**src/rtl/fixed3_inv_v2_if.sv**
```systemverilog
// rtl/fixed3_inv_v2_if.sv - strobe/valid handshake bundle for the Fixed3 reciprocal unit
interface fixed3_inv_v2_if;
  logic        strobe;
  logic [95:0] v;
  logic        valid;
  logic [95:0] ov;

  modport master (output strobe, output v, input valid, input ov);
  modport slave  (input strobe, input v, output valid, output ov);
endinterface

```
**src/rtl/fixed3_inv_v2.sv**
```systemverilog
// rtl/fixed3_inv_v2.sv - component-wise Q16.16 reciprocal of a Fixed3 vector
// Three parallel restoring dividers compute 2^32 / |c|, one quotient bit per DIVIDE cycle.
module fixed3_inv_v2 (
  input  logic            clk,
  input  logic            resetn,
  fixed3_inv_v2_if.slave  bus
);

  typedef enum logic [1:0] {IDLE, DIVIDE, DONE} state_t;

  state_t             state_q, state_d;
  logic [5:0]         cnt_q;
  logic [2:0]         sgn_q;
  logic [2:0][31:0]   mag_q;
  logic [2:0][31:0]   rem_q;
  logic [2:0][32:0]   quo_q;

  logic [2:0][32:0]   rem_sh;
  logic [2:0][31:0]   rem_nxt;
  logic [2:0]         qbit;
  logic [2:0][31:0]   res;
  logic [2:0][31:0]   lane_in;
  logic [2:0][31:0]   lane_mag;

  always_ff @(posedge clk or negedge resetn) begin
    if (!resetn) state_q <= IDLE;
    else         state_q <= state_d;
  end

  always_comb begin
    state_d = state_q;
    case (state_q)
      IDLE:    if (bus.strobe) state_d = DIVIDE;
      DIVIDE:  if (cnt_q == 6'd32) state_d = DONE;
      DONE:    state_d = IDLE;
      default: state_d = IDLE;
    endcase
  end

  // Lane 0 is x (v[95:64]), lane 2 is z (v[31:0]).
  always_comb begin
    for (int i = 0; i < 3; i++) begin
      lane_in[i]  = bus.v[95 - 32*i -: 32];
      lane_mag[i] = lane_in[i][31] ? (~lane_in[i] + 32'd1) : lane_in[i];
    end
  end

  // The 33-bit numerator 2^32 has its only set bit at the MSB, shifted in on step 0.
  always_comb begin
    for (int i = 0; i < 3; i++) begin
      rem_sh[i]  = {rem_q[i], (cnt_q == 6'd0)};
      qbit[i]    = (rem_sh[i] >= {1'b0, mag_q[i]});
      rem_nxt[i] = qbit[i] ? 32'(rem_sh[i] - {1'b0, mag_q[i]}) : rem_sh[i][31:0];
    end
  end

  always_comb begin
    for (int i = 0; i < 3; i++) begin
      if (mag_q[i] == 32'd0)
        res[i] = 32'h7FFF_FFFF;
      else if (quo_q[i] > 33'h0_7FFF_FFFF)
        res[i] = sgn_q[i] ? 32'h8000_0001 : 32'h7FFF_FFFF;
      else
        res[i] = sgn_q[i] ? (~quo_q[i][31:0] + 32'd1) : quo_q[i][31:0];
    end
  end

  always_ff @(posedge clk or negedge resetn) begin
    if (!resetn) begin
      cnt_q     <= 6'd0;
      sgn_q     <= 3'd0;
      mag_q     <= '0;
      rem_q     <= '0;
      quo_q     <= '0;
      bus.valid <= 1'b0;
      bus.ov    <= 96'd0;
    end else begin
      bus.valid <= 1'b0;
      case (state_q)
        IDLE: begin
          if (bus.strobe) begin
            cnt_q <= 6'd0;
            rem_q <= '0;
            quo_q <= '0;
            mag_q <= lane_mag;
            for (int i = 0; i < 3; i++) sgn_q[i] <= lane_in[i][31];
          end
        end
        DIVIDE: begin
          cnt_q <= cnt_q + 6'd1;
          rem_q <= rem_nxt;
          for (int i = 0; i < 3; i++) quo_q[i] <= {quo_q[i][31:0], qbit[i]};
        end
        DONE: begin
          bus.valid <= 1'b1;
          bus.ov    <= {res[0], res[1], res[2]};
        end
        default: ;
      endcase
    end
  end

endmodule

```
**src/flat_wrapper.sv**
```systemverilog
// flat-port wrapper written by rule: the top's interface ports become plain ports
module fixed3_inv_v2_flat 
  (clk, resetn, bus_strobe, bus_v, bus_valid, bus_ov);
  fixed3_inv_v2_if bus_i ();
  input  logic clk;
  input  logic resetn;
  input wire logic [$bits(bus_i.strobe)-1:0] bus_strobe;
  input wire logic [$bits(bus_i.v)-1:0] bus_v;
  output wire logic [$bits(bus_i.valid)-1:0] bus_valid;
  output wire logic [$bits(bus_i.ov)-1:0] bus_ov;
  assign bus_i.strobe = bus_strobe;
  assign bus_i.v = bus_v;
  assign bus_valid = bus_i.valid;
  assign bus_ov = bus_i.ov;
  fixed3_inv_v2 u_core (.clk(clk), .resetn(resetn), .bus(bus_i));
endmodule
```
**config.mk**
```make
export PLATFORM = asap7
export DESIGN_NAME = fixed3_inv_v2_flat
export DESIGN_NICKNAME = d
export VERILOG_FILES = /design/src/rtl/fixed3_inv_v2_if.sv /design/src/rtl/fixed3_inv_v2.sv /design/src/flat_wrapper.sv
export SDC_FILE = /design/constraint.sdc
export NUM_CORES = 1
export LEC_CHECK = 0
export ABC_AREA = 0
export BUFFER_PORTS_ARGS = -buffer_cell BUFx2_ASAP7_75t_R
export CAP_MARGIN = 20
export CORE_ASPECT_RATIO = 1.4
export CORE_MARGIN = 1
export CORE_UTILIZATION = 48
export CORNER = TC
export CTS_CLUSTER_DIAMETER = 20
export DETAILED_ROUTE_END_ITERATION = 7
export PLACE_DENSITY = 0.72
export SETUP_SLACK_MARGIN = 2.0
export SKIP_LAST_GASP = 1
export SYNTH_ARGS = -nofsm -noshare
export SYNTH_HDL_FRONTEND = slang
export SYNTH_SLANG_ARGS = --single-unit
```
**constraint.sdc**
```tcl
# times in ps, capacitances in fF
create_clock -name clk -period 540 [get_ports clk]
set_clock_uncertainty 15 [all_clocks]
set_input_delay 54 -clock clk [delete_from_list [all_inputs] [get_ports clk]]
set_output_delay 54 -clock clk [all_outputs]
set_load 2 [all_outputs]
```
**asap7_excerpts/config.mk**
```make
# Excerpt of asap7/config.mk
# A value set with ?= is a default, which the design's own settings replace.
export DONT_USE_CELLS          = *x1p*_ASAP7* *xp*_ASAP7*
export DONT_USE_CELLS          += SDF* ICG*
export IO_PLACER_H             ?= M4
export IO_PLACER_V             ?= M5
export PLACE_DENSITY ?= 0.60
export MIN_ROUTING_LAYER       ?= M2
export MIN_CLK_ROUTING_LAYER   ?= M4
export MAX_ROUTING_LAYER       ?= M7
```
**asap7_excerpts/tech.lef**
```lef
# Excerpt of asap7/lef/asap7_tech_1x_201209.lef
LAYER M1
  TYPE ROUTING ;
  DIRECTION VERTICAL ;
  PITCH 0.036 ;
  WIDTH 0.018 ;
END M1
LAYER M2
  TYPE ROUTING ;
  DIRECTION HORIZONTAL ;
  WIDTH 0.018 ;
  PITCH 0.045 0.036 ;
END M2
LAYER M3
  TYPE ROUTING ;
  DIRECTION VERTICAL ;
  PITCH 0.036 ;
  WIDTH 0.018 ;
END M3
LAYER M4
  TYPE ROUTING ;
  DIRECTION HORIZONTAL ;
  PITCH 0.048 ;
  WIDTH 0.024 ;
END M4
LAYER M5
  TYPE ROUTING ;
  DIRECTION VERTICAL ;
  PITCH 0.048 ;
  WIDTH 0.024 ;
END M5
LAYER M6
  TYPE ROUTING ;
  DIRECTION HORIZONTAL ;
  PITCH 0.064 ;
  WIDTH 0.032 ;
END M6
LAYER M7
  TYPE ROUTING ;
  DIRECTION VERTICAL ;
  PITCH 0.064 ;
  WIDTH 0.032 ;
  TYPE ROUTING ;
  DIRECTION VERTICAL ;
END M7
# Excerpt of asap7/lef/asap7sc7p5t_28_R_1x_220121a.lef
SITE asap7sc7p5t
  CLASS CORE ;
  SIZE 0.054 BY 0.270 ;
END asap7sc7p5t
```
**asap7_excerpts/setRC.tcl**
```tcl
# Excerpt of asap7/setRC.tcl
# kohm/um and fF/um, for estimates until the routed wires are extracted.
set_layer_rc -layer M2 -resistance 4.62311E-02 -capacitance 1.84542E-01
set_layer_rc -layer M3 -resistance 3.63251E-02 -capacitance 1.53955E-01
set_layer_rc -layer M4 -resistance 2.03083E-02 -capacitance 1.89434E-01
set_layer_rc -layer M5 -resistance 1.93005E-02 -capacitance 1.71593E-01
set_layer_rc -layer M6 -resistance 1.18619E-02 -capacitance 1.76146E-01
set_layer_rc -layer M7 -resistance 1.25311E-02 -capacitance 1.47030E-01
set_wire_rc -signal -resistance 3.23151E-02 -capacitance 1.73323E-01
set_wire_rc -clock -resistance 5.13971E-02 -capacitance 1.44549E-01
```
**asap7_excerpts/cells.lib**
```liberty
/* Parts of the Liberty data used for synthesis and timing (excerpt, values as in the source).
   Cells: for some kinds of gate, the type with the most total area after synthesis of the first
   run. It also covers part of the worst setup path after synthesis of the first run. Some of that
   path's arcs have their delay table, with only the index points near the path's slews and loads.
   Of an arc's conditions, only those that set its delay on the path are kept. All files have the
   units and conditions of the first. Everything else is left out. */
/* asap7/lib/NLDM/asap7sc7p5t_AO_RVT_TT_nldm_211120.lib.gz */
library (asap7sc7p5t_AO_RVT_TT_nldm_211120) {
  delay_model : table_lookup;
  capacitive_load_unit (1,ff);
  leakage_power_unit : "1pW";
  time_unit : "1ps";
  voltage_unit : "1V";
  input_threshold_pct_fall : 50;
  input_threshold_pct_rise : 50;
  nom_temperature : 25;
  nom_voltage : 0.7;
  output_threshold_pct_fall : 50;
  output_threshold_pct_rise : 50;
  slew_lower_threshold_pct_fall : 10;
  slew_lower_threshold_pct_rise : 10;
  slew_upper_threshold_pct_fall : 90;
  slew_upper_threshold_pct_rise : 90;
  operating_conditions (PVT_0P7V_25C) {
    process : 1;
    temperature : 25;
    voltage : 0.7;
  }
  cell (AO21x1_ASAP7_75t_R) {
    area : 0.08748;
    leakage_power () {
      value : 121.333;
    }
    pin (Y) {
      direction : output;
      function : "(A1 * A2) + (B)";
      max_capacitance : 46.08;
    }
    pin (A1) {
      direction : input;
      capacitance : 0.556025;
      rise_capacitance : 0.556025;
      fall_capacitance : 0.547479;
    }
    pin (A2) {
      direction : input;
      capacitance : 0.57002;
      rise_capacitance : 0.57002;
      fall_capacitance : 0.56961;
    }
    pin (B) {
      direction : input;
      capacitance : 0.570737;
      rise_capacitance : 0.56451;
      fall_capacitance : 0.570737;
    }
  }
}
/* asap7/lib/NLDM/asap7sc7p5t_OA_RVT_TT_nldm_211120.lib.gz */
library (asap7sc7p5t_OA_RVT_TT_nldm_211120) {
  lu_table_template (delay_template_7x7_x1) {
    variable_1 : input_net_transition;
    variable_2 : total_output_net_capacitance;
  }
  cell (OA21x2_ASAP7_75t_R) {
    area : 0.10206;
    pin (Y) {
      direction : output;
      function : "(A1 * B) + (A2 * B)";
      max_capacitance : 92.16;
      timing () {
        related_pin : "A2";
        timing_sense : positive_unate;
        timing_type : combinational;
        cell_rise (delay_template_7x7_x1) {
          index_1 ("5, 10");
          index_2 ("1.44, 2.88, 5.76");
          values ( \
            "20.4887, 24.1613, 30.5242", \
            "21.9589, 25.6327, 31.9927" \
          );
        }
        cell_fall (delay_template_7x7_x1) {
          index_1 ("10, 20, 40");
          index_2 ("1.44, 2.88");
          values ( \
            "25.1128, 28.5773", \
            "28.2634, 31.7266", \
            "34.282, 37.7652" \
          );
        }
      }
    }
    pin (A1) {
      direction : input;
      capacitance : 0.554684;
      rise_capacitance : 0.547145;
      fall_capacitance : 0.554684;
    }
    pin (A2) {
      direction : input;
      capacitance : 0.584891;
      rise_capacitance : 0.583924;
      fall_capacitance : 0.584891;
    }
    pin (B) {
      direction : input;
      capacitance : 0.572654;
      rise_capacitance : 0.572654;
      fall_capacitance : 0.565111;
    }
  }
}
/* asap7/lib/NLDM/asap7sc7p5t_SEQ_RVT_TT_nldm_220123.lib */
library (asap7sc7p5t_SEQ_RVT_TT_nldm_220123) {
  cell (DFFASRHQNx1_ASAP7_75t_R) {
    area : 0.37908;
    leakage_power () {
      value : 288.555;
    }
    pin (QN) {
      direction : output;
      function : "IQN";
      max_capacitance : 46.08;
    }
    pin (CLK) {
      direction : input;
      capacitance : 0.462899;
      rise_capacitance : 0.462899;
      fall_capacitance : 0.461096;
    }
    pin (D) {
      direction : input;
      capacitance : 0.561679;
      rise_capacitance : 0.561679;
      fall_capacitance : 0.558755;
    }
    pin (RESETN) {
      direction : input;
      capacitance : 0.73979;
      rise_capacitance : 0.73979;
      fall_capacitance : 0.737324;
    }
    pin (SETN) {
      direction : input;
      capacitance : 1.07945;
      rise_capacitance : 1.07724;
      fall_capacitance : 1.07945;
    }
    ff (IQN,IQNN) {
      clear : "!SETN";
      clocked_on : "CLK";
      next_state : "!D";
      preset : "!RESETN";
    }
  }
}
/* asap7/lib/NLDM/asap7sc7p5t_SIMPLE_RVT_TT_nldm_211120.lib.gz */
library (asap7sc7p5t_SIMPLE_RVT_TT_nldm_211120) {
  lu_table_template (delay_template_7x7_x1) {
    variable_1 : input_net_transition;
    variable_2 : total_output_net_capacitance;
  }
  cell (OR4x1_ASAP7_75t_R) {
    area : 0.10206;
    pin (Y) {
      direction : output;
      function : "(A) + (B) + (C) + (D)";
      max_capacitance : 46.08;
      timing () {
        related_pin : "D";
        timing_sense : positive_unate;
        timing_type : combinational;
        cell_fall (delay_template_7x7_x1) {
          index_1 ("10, 20, 40");
          index_2 ("2.88, 5.76");
          values ( \
            "48.3407, 59.393", \
            "50.2253, 61.2706", \
            "53.5922, 64.6341" \
          );
        }
      }
    }
    pin (A) {
      direction : input;
      capacitance : 0.596175;
      rise_capacitance : 0.596175;
      fall_capacitance : 0.592498;
    }
    pin (B) {
      direction : input;
      capacitance : 0.551855;
      rise_capacitance : 0.541074;
      fall_capacitance : 0.551855;
    }
    pin (C) {
      direction : input;
      capacitance : 0.547777;
      rise_capacitance : 0.537029;
      fall_capacitance : 0.547777;
    }
    pin (D) {
      direction : input;
      capacitance : 0.567232;
      rise_capacitance : 0.554792;
      fall_capacitance : 0.567232;
    }
  }
  cell (XNOR2x2_ASAP7_75t_R) {
    area : 0.16038;
    leakage_power () {
      value : 236.537;
    }
    pin (Y) {
      direction : output;
      function : "(A * B) + (!A * !B)";
      max_capacitance : 92.16;
    }
    pin (A) {
      direction : input;
      capacitance : 0.972655;
      rise_capacitance : 0.968393;
      fall_capacitance : 0.972655;
    }
    pin (B) {
      direction : input;
      capacitance : 0.940348;
      rise_capacitance : 0.940348;
      fall_capacitance : 0.83577;
    }
  }
  cell (XOR2x2_ASAP7_75t_R) {
    area : 0.16038;
    pin (Y) {
      direction : output;
      function : "(A * !B) + (!A * B)";
      max_capacitance : 92.16;
      timing () {
        related_pin : "B";
        timing_sense : negative_unate;
        timing_type : combinational;
        when : "A";
        cell_rise (delay_template_7x7_x1) {
          index_1 ("5, 10, 20");
          index_2 ("1.44, 2.88");
          values ( \
            "32.5345, 36.3248", \
            "34.2749, 38.0655", \
            "37.7394, 41.5295" \
          );
        }
      }
    }
    pin (A) {
      direction : input;
      capacitance : 0.920837;
      rise_capacitance : 0.839147;
      fall_capacitance : 0.920837;
    }
    pin (B) {
      direction : input;
      capacitance : 0.972031;
      rise_capacitance : 0.972031;
      fall_capacitance : 0.964337;
    }
  }
}
```
### After elaboration in Yosys (flattened, before gate mapping)

Cells that the tools add are included.

* magnitude comparators: 6
* bitwise logic cells: 6
* add/sub/neg operators: 10
* reduce and logical (&&, ||, !) cells: 9
* equal/unequal tests: 5
* mux-type cells: 28

Operator list (number)
* $mux W32: 18
* $pmux W99 S2: 1
* $add A32 B1 Y32 const B: 6
* $not A32 Y32: 6
* $pmux W96 S2: 1
* $ge A33 B32 Y1: 3
* $gt A33 B31 Y1 const B: 3
* $mux W99: 1
* $logic_not A32 Y1: 3
* $mux W96: 1
* $sub A32 B32 Y32: 3
* $pmux W6 S2: 1
* $add A6 B1 Y6 const B: 1
* $eq A6 B6 Y1 const B: 1
* $logic_not A6 Y1: 1
* $mux W6: 1
* $reduce_and A2 Y1: 3
* $mux W2: 2
* $pmux W2 S2: 1
* $eq A2 B1 Y1 const B: 1
* $eq A2 B2 Y1 const B: 1
* $logic_not A2 Y1: 1
* $ne A2 B1 Y1 const B: 1
* $ne A2 B2 Y1 const B: 1
* other kinds (2): 2

* input port bits: 99
* word-level logic and storage cells: 78
* register bits after elaboration: 399

### Depth between registers and ports, before layout

Gate-level depths: netlist of the first run.

* depth in word-level cells: 5
* gate-level depth with buffers: 14
* mapped depth without buffers: 14

### Worst setup path after synthesis of the first run

Ideal clock, no wire load.

* path kind: input to register
* start: input bus_v[68]
* end: register u_core.mag_q[30] (netlist bit)
* setup slack: -11.5 ps
* data required time: 506.2 ps
* setup time: 18.8 ps
* stages on the path: 10
* path buffers: 0
* arrival time: 517.7 ps
* path through: OR5x1 OR5x1 OR5x1 OR3x1 OR4x1 OR5x1 OR3x1 OA21x2 XOR2x2 OA21x2

* word-level cells in the longest chain between the ends: 3

RTL lines
* from (decl): line flat_wrapper.sv:8 `input wire logic [$bits(bus_i.v)-1:0] bus_v;`
* $not A32 Y32: line fixed3_inv_v2.sv:44 `lane_mag[i] = lane_in[i][31] ? (~lane_in[i] + 32'd1) : lane_in[i];`
* $add A32 B1 Y32: line fixed3_inv_v2.sv:44
* $mux W32: line fixed3_inv_v2.sv:44
* to (signal assigned): line fixed3_inv_v2.sv:85 `mag_q <= lane_mag;`
* to (decl): line fixed3_inv_v2.sv:14 `logic [2:0][31:0] mag_q;`

No other way between the ends.
A chain may end at the register's enable or synchronous reset.

### Worst setup path in the final report of the first run

* start: register u_core.cnt_q[4]
* end: register u_core.rem_q[46] (netlist bit)

* word-level cells in the longest chain between the ends: 4
* elaborated cells between the ends (all ways): 5

RTL lines
* from (decl): line fixed3_inv_v2.sv:12 `logic [5:0] cnt_q;`
* from (signal assigned): line fixed3_inv_v2.sv:90 `cnt_q <= cnt_q + 6'd1;`
* $logic_not A6 Y1 *: line fixed3_inv_v2.sv:51 `rem_sh[i] = {rem_q[i], (cnt_q == 6'd0)};`
* $sub A32 B32 Y32 / $ge A33 B32 Y1 (equally long branches): line fixed3_inv_v2.sv:53, fixed3_inv_v2.sv:52
* $mux W32 *: line fixed3_inv_v2.sv:53 `rem_nxt[i] = qbit[i] ? 32'(rem_sh[i] - {1'b0, mag_q[i]}) : rem_sh[i][31:0];`
* $pmux W96 S2 *: line fixed3_inv_v2.sv:79 `case (state_q)`
* to (signal assigned): line fixed3_inv_v2.sv:91 `rem_q <= rem_nxt;`
* to (decl): line fixed3_inv_v2.sv:15 `logic [2:0][31:0] rem_q;`

Mark *: on every way between the ends. The rest lies on a longest branch, timed or not.

### Use of the excerpt's cells after synthesis of the first run

Instances and area
* DFFASRHQNx1: number 399, total area 151.253 µm²
* XNOR2x2: number 208, total area 33.359 µm²
* AO21x1: number 302, total area 26.419 µm²
* OA21x2: number 250, total area 25.515 µm²
* XOR2x2: number 117, total area 18.764 µm²
* OR4x1: number 21, total area 2.143 µm²
* types not in the excerpt (34): number 1822, total area 176.812 µm²
* total: number 3119, total area 434.265 µm²

### Cell delays on the worst setup path before layout of the first run

Ideal clock, no wire load.

* path kind: input to register
* arrival at the input port: 54.0 ps

Arc by arc
* OR5x1: pins E->Y, edges fall->fall, input transition 0.0 ps, output load 3.15 fF, arc delay 57.2 ps
* OR5x1: pins E->Y, edges fall->fall, input transition 33.3 ps, output load 4.22 fF, arc delay 67.9 ps
* OR5x1: pins D->Y, edges fall->fall, input transition 40.2 ps, output load 2.64 fF, arc delay 62.0 ps
* OR3x1: pins C->Y, edges fall->fall, input transition 29.9 ps, output load 3.17 fF, arc delay 43.6 ps
* OR4x1: pins D->Y, edges fall->fall, input transition 28.0 ps, output load 4.22 fF, arc delay 56.7 ps
* OR5x1: pins D->Y, edges fall->fall, input transition 37.3 ps, output load 2.13 fF, arc delay 58.9 ps
* OR3x1: pins C->Y, edges fall->fall, input transition 26.4 ps, output load 2.08 fF, arc delay 38.6 ps
* OA21x2: pins A2->Y, edges fall->fall, input transition 21.1 ps, output load 0.96 fF, arc delay 27.4 ps
* XOR2x2: pins B->Y, edges fall->rise, input transition 9.8 ps, output load 0.58 fF, arc delay 32.0 ps
* OA21x2: pins A2->Y, edges rise->rise, input transition 9.1 ps, output load 0.56 fF, arc delay 19.4 ps

* arrival time: 517.7 ps
* data required time: 506.2 ps
* setup slack: -11.5 ps

==> results of run 1 <==
==> sequential cells by signal (all words and copies together) (netlist names) <==
| register | flops |
|---|---|
| u_core.cnt_q | 6 |
| u_core.quo_q | 99 |
| u_core.state_q | 2 |
| u_core.sgn_q | 3 |
| u_core.rem_q | 96 |
| u_core.bus.ov | 96 |
| u_core.mag_q | 96 |
| u_core.bus.valid | 1 |
==> Yosys cell counts, types with 16 or more instances <==
library cell,instances
DFFASRHQNx1,399
AO21x1,302
INVx1,294
OA21x2,250
XNOR2x2,208
AND2x2,189
BUFx2,186
NAND2x1,138
XOR2x2,117
AND3x1,112
AO32x1,111
OAI22x1,106
OR3x1,85
AND4x1,64
NAND3x1,63
OAI21x1,62
OR2x2,62
MAJx2,52
OA211x2,52
AOI21x1,39
NOR2x1,37
AO22x1,31
AND5x1,29
OA31x2,24
OR4x1,21
AOI211x1,16
OR5x1,16
==> tightest hold or removal path, stage by stage <==
cell and delay [ps]:
BUFx2 16, BUFx2 22, AOI21x1 11, OAI21x1 11
OA21x2 18
==> final timing paths <==
kind | endpoint | startpoint
hold / removal | u_core.mag_q[16] | bus_v[80]
hold reg to reg | u_core.bus.ov[95] | u_core.bus.ov[95]
setup / recovery | u_core.rem_q[46] | u_core.cnt_q[4]
max in group asynchronous | u_core.bus.ov[79] | resetn
min in group asynchronous | u_core.sgn_q[2] | resetn
setup reg to reg | u_core.rem_q[46] | u_core.cnt_q[4]
==> timing repair <==
action,CTS,global route
hold buffers,161,0
setup buffers,0,2
setup endpoints to repair,0,6
hold endpoints to repair,165,0
==> per-stage QoR <==
stage	instance area (um^2)	setup TNS, ps	power [uW]	cells	setup WS, ps
4_1_cts	494	0	7670	4159	5.72
2_1_floorplan	452	-0.576	6400	3517	-0.576
5_1_grt	494	0	7950	4161	3.23
3_5_place_dp	472	0	6990	3959	10.6
3_3_place_gp	472	0	6950	3959	13.4
6_report	494	0	7690	4161	12.9
==> cells by family (layout without fill, tap and decap cells) <==
group | Yosys count | count (layout) | synth area share
DFF | 399 | 399 | 0.348
other | 1 | 399 | 0.000101
xor gates and xnor gates | 325 | 325 | 0.120
adders and majority gates | 55 | 55 | 0.0171
and+or+nand+nor | 819 | 819 | 0.182
AOI/OAI and AO/OA | 1038 | 1038 | 0.271
buffers and inverters | 482 | 798 | 0.0613
==> metal layers <==
| metal | GRT usage | vias up | wire length [um] |
|---|---|---|---|
| M1 | - | 12100 | - |
| M2 | 0.235 | 18100 | 3270 |
| M3 | 0.260 | 1679 | 5370 |
| M4 | 0.0147 | 183 | 787 |
| M5 | 0.0204 | 0 | 246 |
| M6 | 0 | 0 | 0 |
| M7 | 0 | - | 0 |
==> final cells by class <==
type | instances | area share
multi-input cells | 2237 | 0.519
flip-flops and latches | 399 | 0.306
repair buffers | 465 | 0.0745
tie cells | 399 | 0.0353
inverters | 294 | 0.0261
well taps | 328 | 0.0194
clock buffers | 32 | 0.0172
clock inverters | 7 | 0.00189
==> power by group <==
| part | switching [uW] | internal (uW) | total (uW) |
|---|---|---|---|
| Clock | 317 | 337 | 654 |
| Combinational | 2380 | 2820 | 5190 |
| Sequential | 497 | 1350 | 1840 |
| Total | 3190 | 4500 | 7690 |
==> results_dict.tcl, run 1 <==
set metrics [dict create \
    yosys.area.top_type "DFFASRHQNx1" \
    die_w_um 27.4 \
    path_cells "AND5x1, AO21x1, INVx1, FAx1, INVx1, MAJx2, AO221x1, OA211x2, OR4x1, AND4x1, AO21x1, XNOR2x2, AO21x1, AO32x1" \
    path_clk_slew_ps 19 \
    num_vias 32000 \
    ys_seq_area_frac 0.348 \
    crit_type "flop to flop" \
    critPathRequiredTime_ps 601 \
    route.detailed.drc 0 \
    hold_viol 0 \
    cts_tree "built" \
    io_buffers 195 \
    n_antenna_cell 0 \
    nets 3920 \
    synthTopCellsByArea "DFFASRHQNx1, XNOR2x2, AO21x1, OA21x2, XOR2x2" \
    cp.buffers_inverters 2 \
    synthCells 3119 \
    r2r_setup_slack_ps 13 \
    grt_remaining_overflow 0 \
    crit_top_cell "AO21x1" \
    status "complete, no violations" \
    cts.sinks 399 \
    synth_top_area_frac 0.348 \
    syn_to_final_growth_pct 13.7 \
    drt_iter0_drc 765 \
    grt_pass1_wl_um 15100 \
    h-tree-depth 1 \
    initial_core_util 0.484 \
    start_kind "flop" \
    p_leak_uw 0.354 \
    crit_family "compound AO/OA/AOI/OAI gates" \
    endpoint_kind "flop" \
    design.portCount 196 \
    ant_nets 0 \
    grt_pass1_vias 29300 \
    clk_latency_ps 100 \
    yosys_warnings 1 \
    ir_drop_mv 5.05 \
    grt_setup_unrepaired "no" \
    slew_headroom 0.257 \
    cp.arrival_ps 588 \
    vias_per_cell 7.70 \
    cp_max_fo 3 \
    p_per_area_mw_per_mm2 15600 \
    grt_max_degree 103 \
    dieHeight_um 37.6 \
    max_stage_delay_ps 64 \
    min_path_type "input pin to flop" \
    rows 131 \
    die_area_mm2 0.00103 \
    period_needed_ps 527 \
    regArea_um2 151 \
    fin_hold_ws_ps 4.92 \
    fmax_mhz 1900 \
    syn_avg_cell_area_um2 0.139 \
    synth_ff_type "DFFASRHQNx1" \
    setup_viol 0 \
    gp_congestion 0.608 \
    numCtsBuffers 22 \
    cts-root-buf "BUFx8" \
    clock_path_buffers 3 \
    hpwlAfterDp_um 7220 \
    wl_per_cell_um 2.32 \
    synthArstFlopShare 1.00 \
    synthesis.area_um2 434 \
    drv_cap 0 \
    r2r_cells 14 \
    holdPathStages 5 \
    drv_slew 0 \
    synth_cell_types 40 \
    post-route-period-util 0.976 \
    grt_usage 0.110 \
    drt-pass1-iter-count 4 \
    slowest_stage "DFFASRHQNx1" \
    final_cell_mix "DFFASRHQNx1, TIEHIx1, BUFx2" \
    worstMarginPinSlew_ps 238 \
    cp.depth 14 \
    synth_seq_cells 399 \
    fillerInstances 4645 \
    drive_gt1_frac 0.385 \
    fp.coreArea_um2 898 \
    routed_wl_um 9670 \
    fin_util 0.550 \
    multi_input_area_um2 256 \
]
Power figures use the tool's default switching activity.
==> inputs of run 2 (changes only) <==
Settings changed: BUFFER_PORTS_ARGS -buffer_cell BUFx2_ASAP7_75t_R to default, DONT_BUFFER_PORTS from default to 1, PLACE_DENSITY 0.72 to 0.67.
Clock period 540 ps to 610 ps, I/O delays scaled along.
==> results_dict.tcl, run 2 (synthesis gave the netlist of run 1 again) <==
set metrics [dict create \
    status "complete, no violations" \
    post-route-period-util 0.936 \
    numCtsBuffers 23 \
    path_clk_slew_ps 22 \
    setup_viol 0 \
    grt_remaining_overflow 0 \
    cts.sinks 399 \
    io_buffers 0 \
    design.portCount 196 \
    drive_gt1_frac 0.354 \
    regMostFlops "u_core.quo_q" \
    wl_m3_um 5300 \
    min_path_type "input pin to flop" \
    fp.coreArea_um2 898 \
    hold_viol 0 \
    drt_iter0_drc 698 \
    nets 3732 \
    grt_pass1_vias 28300 \
    fmax_mhz 1750 \
    wl_per_cell_um 2.48 \
    cts-root-buf "BUFx8" \
    grt_usage 0.112 \
    cp_max_fo 6 \
    grt_max_degree 177 \
    setup_tns_ps 0 \
    p_per_area_mw_per_mm2 14000 \
    drv_cap 0 \
    dieHeight_um 37.6 \
    final_area_um2 480 \
    wl_m2_um 3430 \
    fillerInstances 4792 \
    route.detailed.drc 0 \
    gp_congestion 0.596 \
    ant_nets 0 \
    num_vias 31300 \
    cp.arrival_ps 642 \
    die_w_um 27.4 \
    place_area_um2 453 \
    final_cell_mix "DFFASRHQNx1, TIEHIx1, AO21x1" \
    p_leak_uw 0.334 \
    grt_pass1_wl_um 15100 \
    n_antenna_cell 0 \
    syn_to_final_growth_pct 10.6 \
    endpoint_kind "flop" \
    h-tree-depth 1 \
    grt_setup_unrepaired "no" \
    fin_util 0.535 \
    place_ws_ps 32.6 \
    setup_slack_ps 38.8 \
    clock_path_buffers 3 \
    wl_m4_um 857 \
    start_kind "flop" \
    clk_latency_ps 100 \
    routed_wl_um 9860 \
    drv_slew 0 \
    critPathRequiredTime_ps 681 \
    period_needed_ps 571 \
    drt-pass1-iter-count 4 \
    cts_tree "built" \
    hpwlAfterDp_um 6960 \
    initial_core_util 0.484 \
    postCtsHoldBufs 234 \
    r2r_setup_slack_ps 39 \
    postCtsSetupBuffers 0 \
    rows 131 \
    vias_per_cell 7.89 \
    crit_type "flop to flop" \
    worstMarginPinSlew_ps 278 \
    largest_register_ffs 99 \
    slew_headroom 0.132 \
    ir_drop_mv 4.48 \
    die_area_mm2 0.00103 \
]
## run 2: cell count changes in the layout (fill, tap and decap cells not counted), moves of 2 or more
cell    before  now
BUFx3       92   25
INVx6        1    3
BUFx6f      15    9
INVx3        0    3
BUFx24       0    4
BUFx2      356  234
INVx5        4    1
## run 2: worst max-delay path: stages (launching register included)
cell and delay, ps:
DFFASRHQNx1 79, AND5x1 62, AO21x1 36, INVx1 18, FAx1 32, INVx1 17
MAJx2 33, AO221x1 42, OA211x2 46, OR4x1 42, NAND3x1 15, AO21x1 24
XNOR2x2 39, OR3x1 29, AO32x1 29
## run 2: cell type report
cell class,count,area [um^2],share of cell area
Tap cell,328,9.56,0.0199
Inverter,294,12.9,0.0268
Sequential cell,399,151,0.315
Clock inverter,12,1.66,0.00346
Tie cell,399,17.5,0.0363
Clock buffer,29,8.00,0.0167
Timing Repair Buffer,276,23.2,0.0483
Multi-Input combinational cell,2237,256,0.534
## run 2: per-layer routing
| metal | track usage | part of all wire |
|---|---|---|
| M2 | 0.242 | 0.35 |
| M3 | 0.255 | 0.54 |
| M4 | 0.0212 | 0.087 |
| M5 | 0.0211 | 0.028 |
| M6 | 0 | 0 |
| M7 | 0 | 0 |
## run 2: worst paths after layout
kind,startpoint,end,cells past startpoint
max,u_core.cnt_q[0],u_core.rem_q[30],14
min,bus_v[95],u_core.mag_q[4],4
max reg2reg,u_core.cnt_q[0],u_core.rem_q[30],14
min reg2reg,u_core.bus.ov[78],u_core.bus.ov[78],1
max in group asynchronous,resetn,u_core.quo_q[44],5
min in group asynchronous,resetn,u_core.bus.ov[25],4
## run 2: through the flow
stage	power [uW]	std cells	hold WS, ps
floorplan	5670	3517	24.8
global placement	6050	3696	29.2
detailed placement	6080	3696	28.8
CTS	6720	3971	0.0838
global route	6970	3974	0.218
finish	6730	3974	4.48
## run 2: where the power goes
group / switching, uW / internal, uW
logic: 2040 / 2430
registers: 482 / 1190
clock network: 293 / 288
==> inputs of run 3 (changes only) <==
Settings changed: CORE_UTILIZATION 48 to 45, CTS_CLUSTER_SIZE from default to 25, PLACE_DENSITY 0.67 to 0.64.
==> results_dict.tcl, run 3 (synthesis gave the netlist of run 1 again) <==
set metrics [dict create \
    status "complete, no violations" \
    cp.arrival_ps 638 \
    num_vias 31400 \
    gp_congestion 0.605 \
    route.detailed.drc 0 \
    hpwlAfterDp_um 7020 \
    drv_slew 0 \
    grt_max_degree 200 \
    dieHeight_um 38.8 \
    min_path_type "input pin to flop" \
    cts-root-buf "BUFx8" \
    io_buffers 0 \
    finalPower_uw 6600 \
    p_per_area_mw_per_mm2 13900 \
    drv_cap 0 \
    path_clk_slew_ps 21 \
    critPathRequiredTime_ps 677 \
    n_antenna_cell 0 \
    routed_wl_um 9990 \
    final_area_um2 476 \
    regMostFlops "u_core.quo_q" \
    crit_type "flop to flop" \
    post-route-period-util 0.935 \
    fmax_mhz 1750 \
    wl_per_cell_um 2.53 \
    setup_viol 0 \
    slew_headroom 0.251 \
    drive_gt1_frac 0.348 \
    cp_max_fo 6 \
    drt-pass1-iter-count 5 \
    initial_core_util 0.455 \
    ir_drop_mv 3.61 \
    clk_latency_ps 94 \
    finalNonFillerCells 3951 \
    largest_register_ffs 99 \
    ant_nets 0 \
    grt_usage 0.107 \
    drt_iter0_drc 755 \
    grt_remaining_overflow 0 \
    hold_viol 0 \
    final_cell_mix "DFFASRHQNx1, TIEHIx1, AO21x1" \
    worstMarginPinSlew_ps 240 \
    h-tree-depth 1 \
    grt_pass1_wl_um 15200 \
    setup_tns_ps 0 \
    postCtsSetupBuffers 0 \
    rows 135 \
    grt_pass1_vias 28300 \
    nets 3716 \
    start_kind "flop" \
    fp.coreArea_um2 955 \
    die_w_um 28.3 \
    numCtsBuffers 19 \
    cts.sinks 399 \
    cts_tree "built" \
    syn_to_final_growth_pct 9.51 \
    fin_util 0.498 \
    vias_per_cell 7.94 \
    p_leak_uw 0.327 \
    dp_cells 3705 \
    period_needed_ps 570 \
    grt_setup_unrepaired "no" \
    design.portCount 196 \
    endpoint_kind "flop" \
    die_area_mm2 0.00110 \
    place_area_um2 452 \
    clock_path_buffers 3 \
]
run 3: cell count changes in the layout (fill, tap and decap cells not counted), sizes merged:
cell	delta
INV	-10
CKINVDC	-2
BUF	-21
run 3: metrics by stage:
stage | worst slack, ps | hold WS (ps)
floorplan | 51.5 | 24.8
CTS | 45.9 | 0.115
global route | 28.9 | 0.930
detailed placement | 28.3 | 29.1
finish | 39.5 | 6.36
global placement | 31.1 | 29.3
run 3: final cells by class:
type	count	area [um^2]
clock buffers	20	5.73
fillers	5127	479
inverters	294	12.9
multi-input cells	2237	256
flip-flops and latches	399	151
well taps	338	9.86
tie cells	399	17.5
repair buffers	264	22.0
run 3: path summary, 6_finish.rpt:
| check | startpoint | to | slack [ps] | cells after the start |
|---|---|---|---|---|
| max | u_core.cnt_q[2] | u_core.rem_q[30] | 40 | 14 |
| min | bus_v[87] | u_core.mag_q[23] | 6 | 3 |
| max reg2reg | u_core.cnt_q[2] | u_core.rem_q[30] | 40 | 14 |
| min reg2reg | u_core.bus.ov[63] | u_core.bus.ov[63] | 41 | 1 |
| max in group asynchronous | resetn | u_core.quo_q[20] | 378 | 6 |
| min in group asynchronous | resetn | u_core.rem_q[33] | 8 | 4 |
run 3: worst max-delay path: stages, from the launching register on:
cell	delay [ps]
DFFASRHQNx1	76
AND5x1	64
AO21x1	36
INVx1	17
FAx1	32
INVx1	17
MAJx2	33
AO221x1	42
OA211x2	47
OR4x1	43
NAND3x1	15
AO21x1	25
XNOR2x2	39
OR3x1	28
AO32x1	29
run 3: timing repair:
action / in CTS / in global routing
endpoints found under the hold margin: 269 / 2
hold buffers: 221 / 3
endpoints found under the setup margin: 0 / 0
run 3: metal layers:
layer,track usage,vias to the layer above,wire length [um]
M7,0,-,0
M6,0,0,0
M5,0.0205,0,263
M4,0.0162,155,792
M3,0.245,1447,5430
M2,0.234,18100,3500
M1,-,11600,-
run 3: power by group:
part | switching, uW | internal, uW
sequential | 472 | 1190
combinational | 2050 | 2430
clock | 251 | 199
total | 2780 | 3820
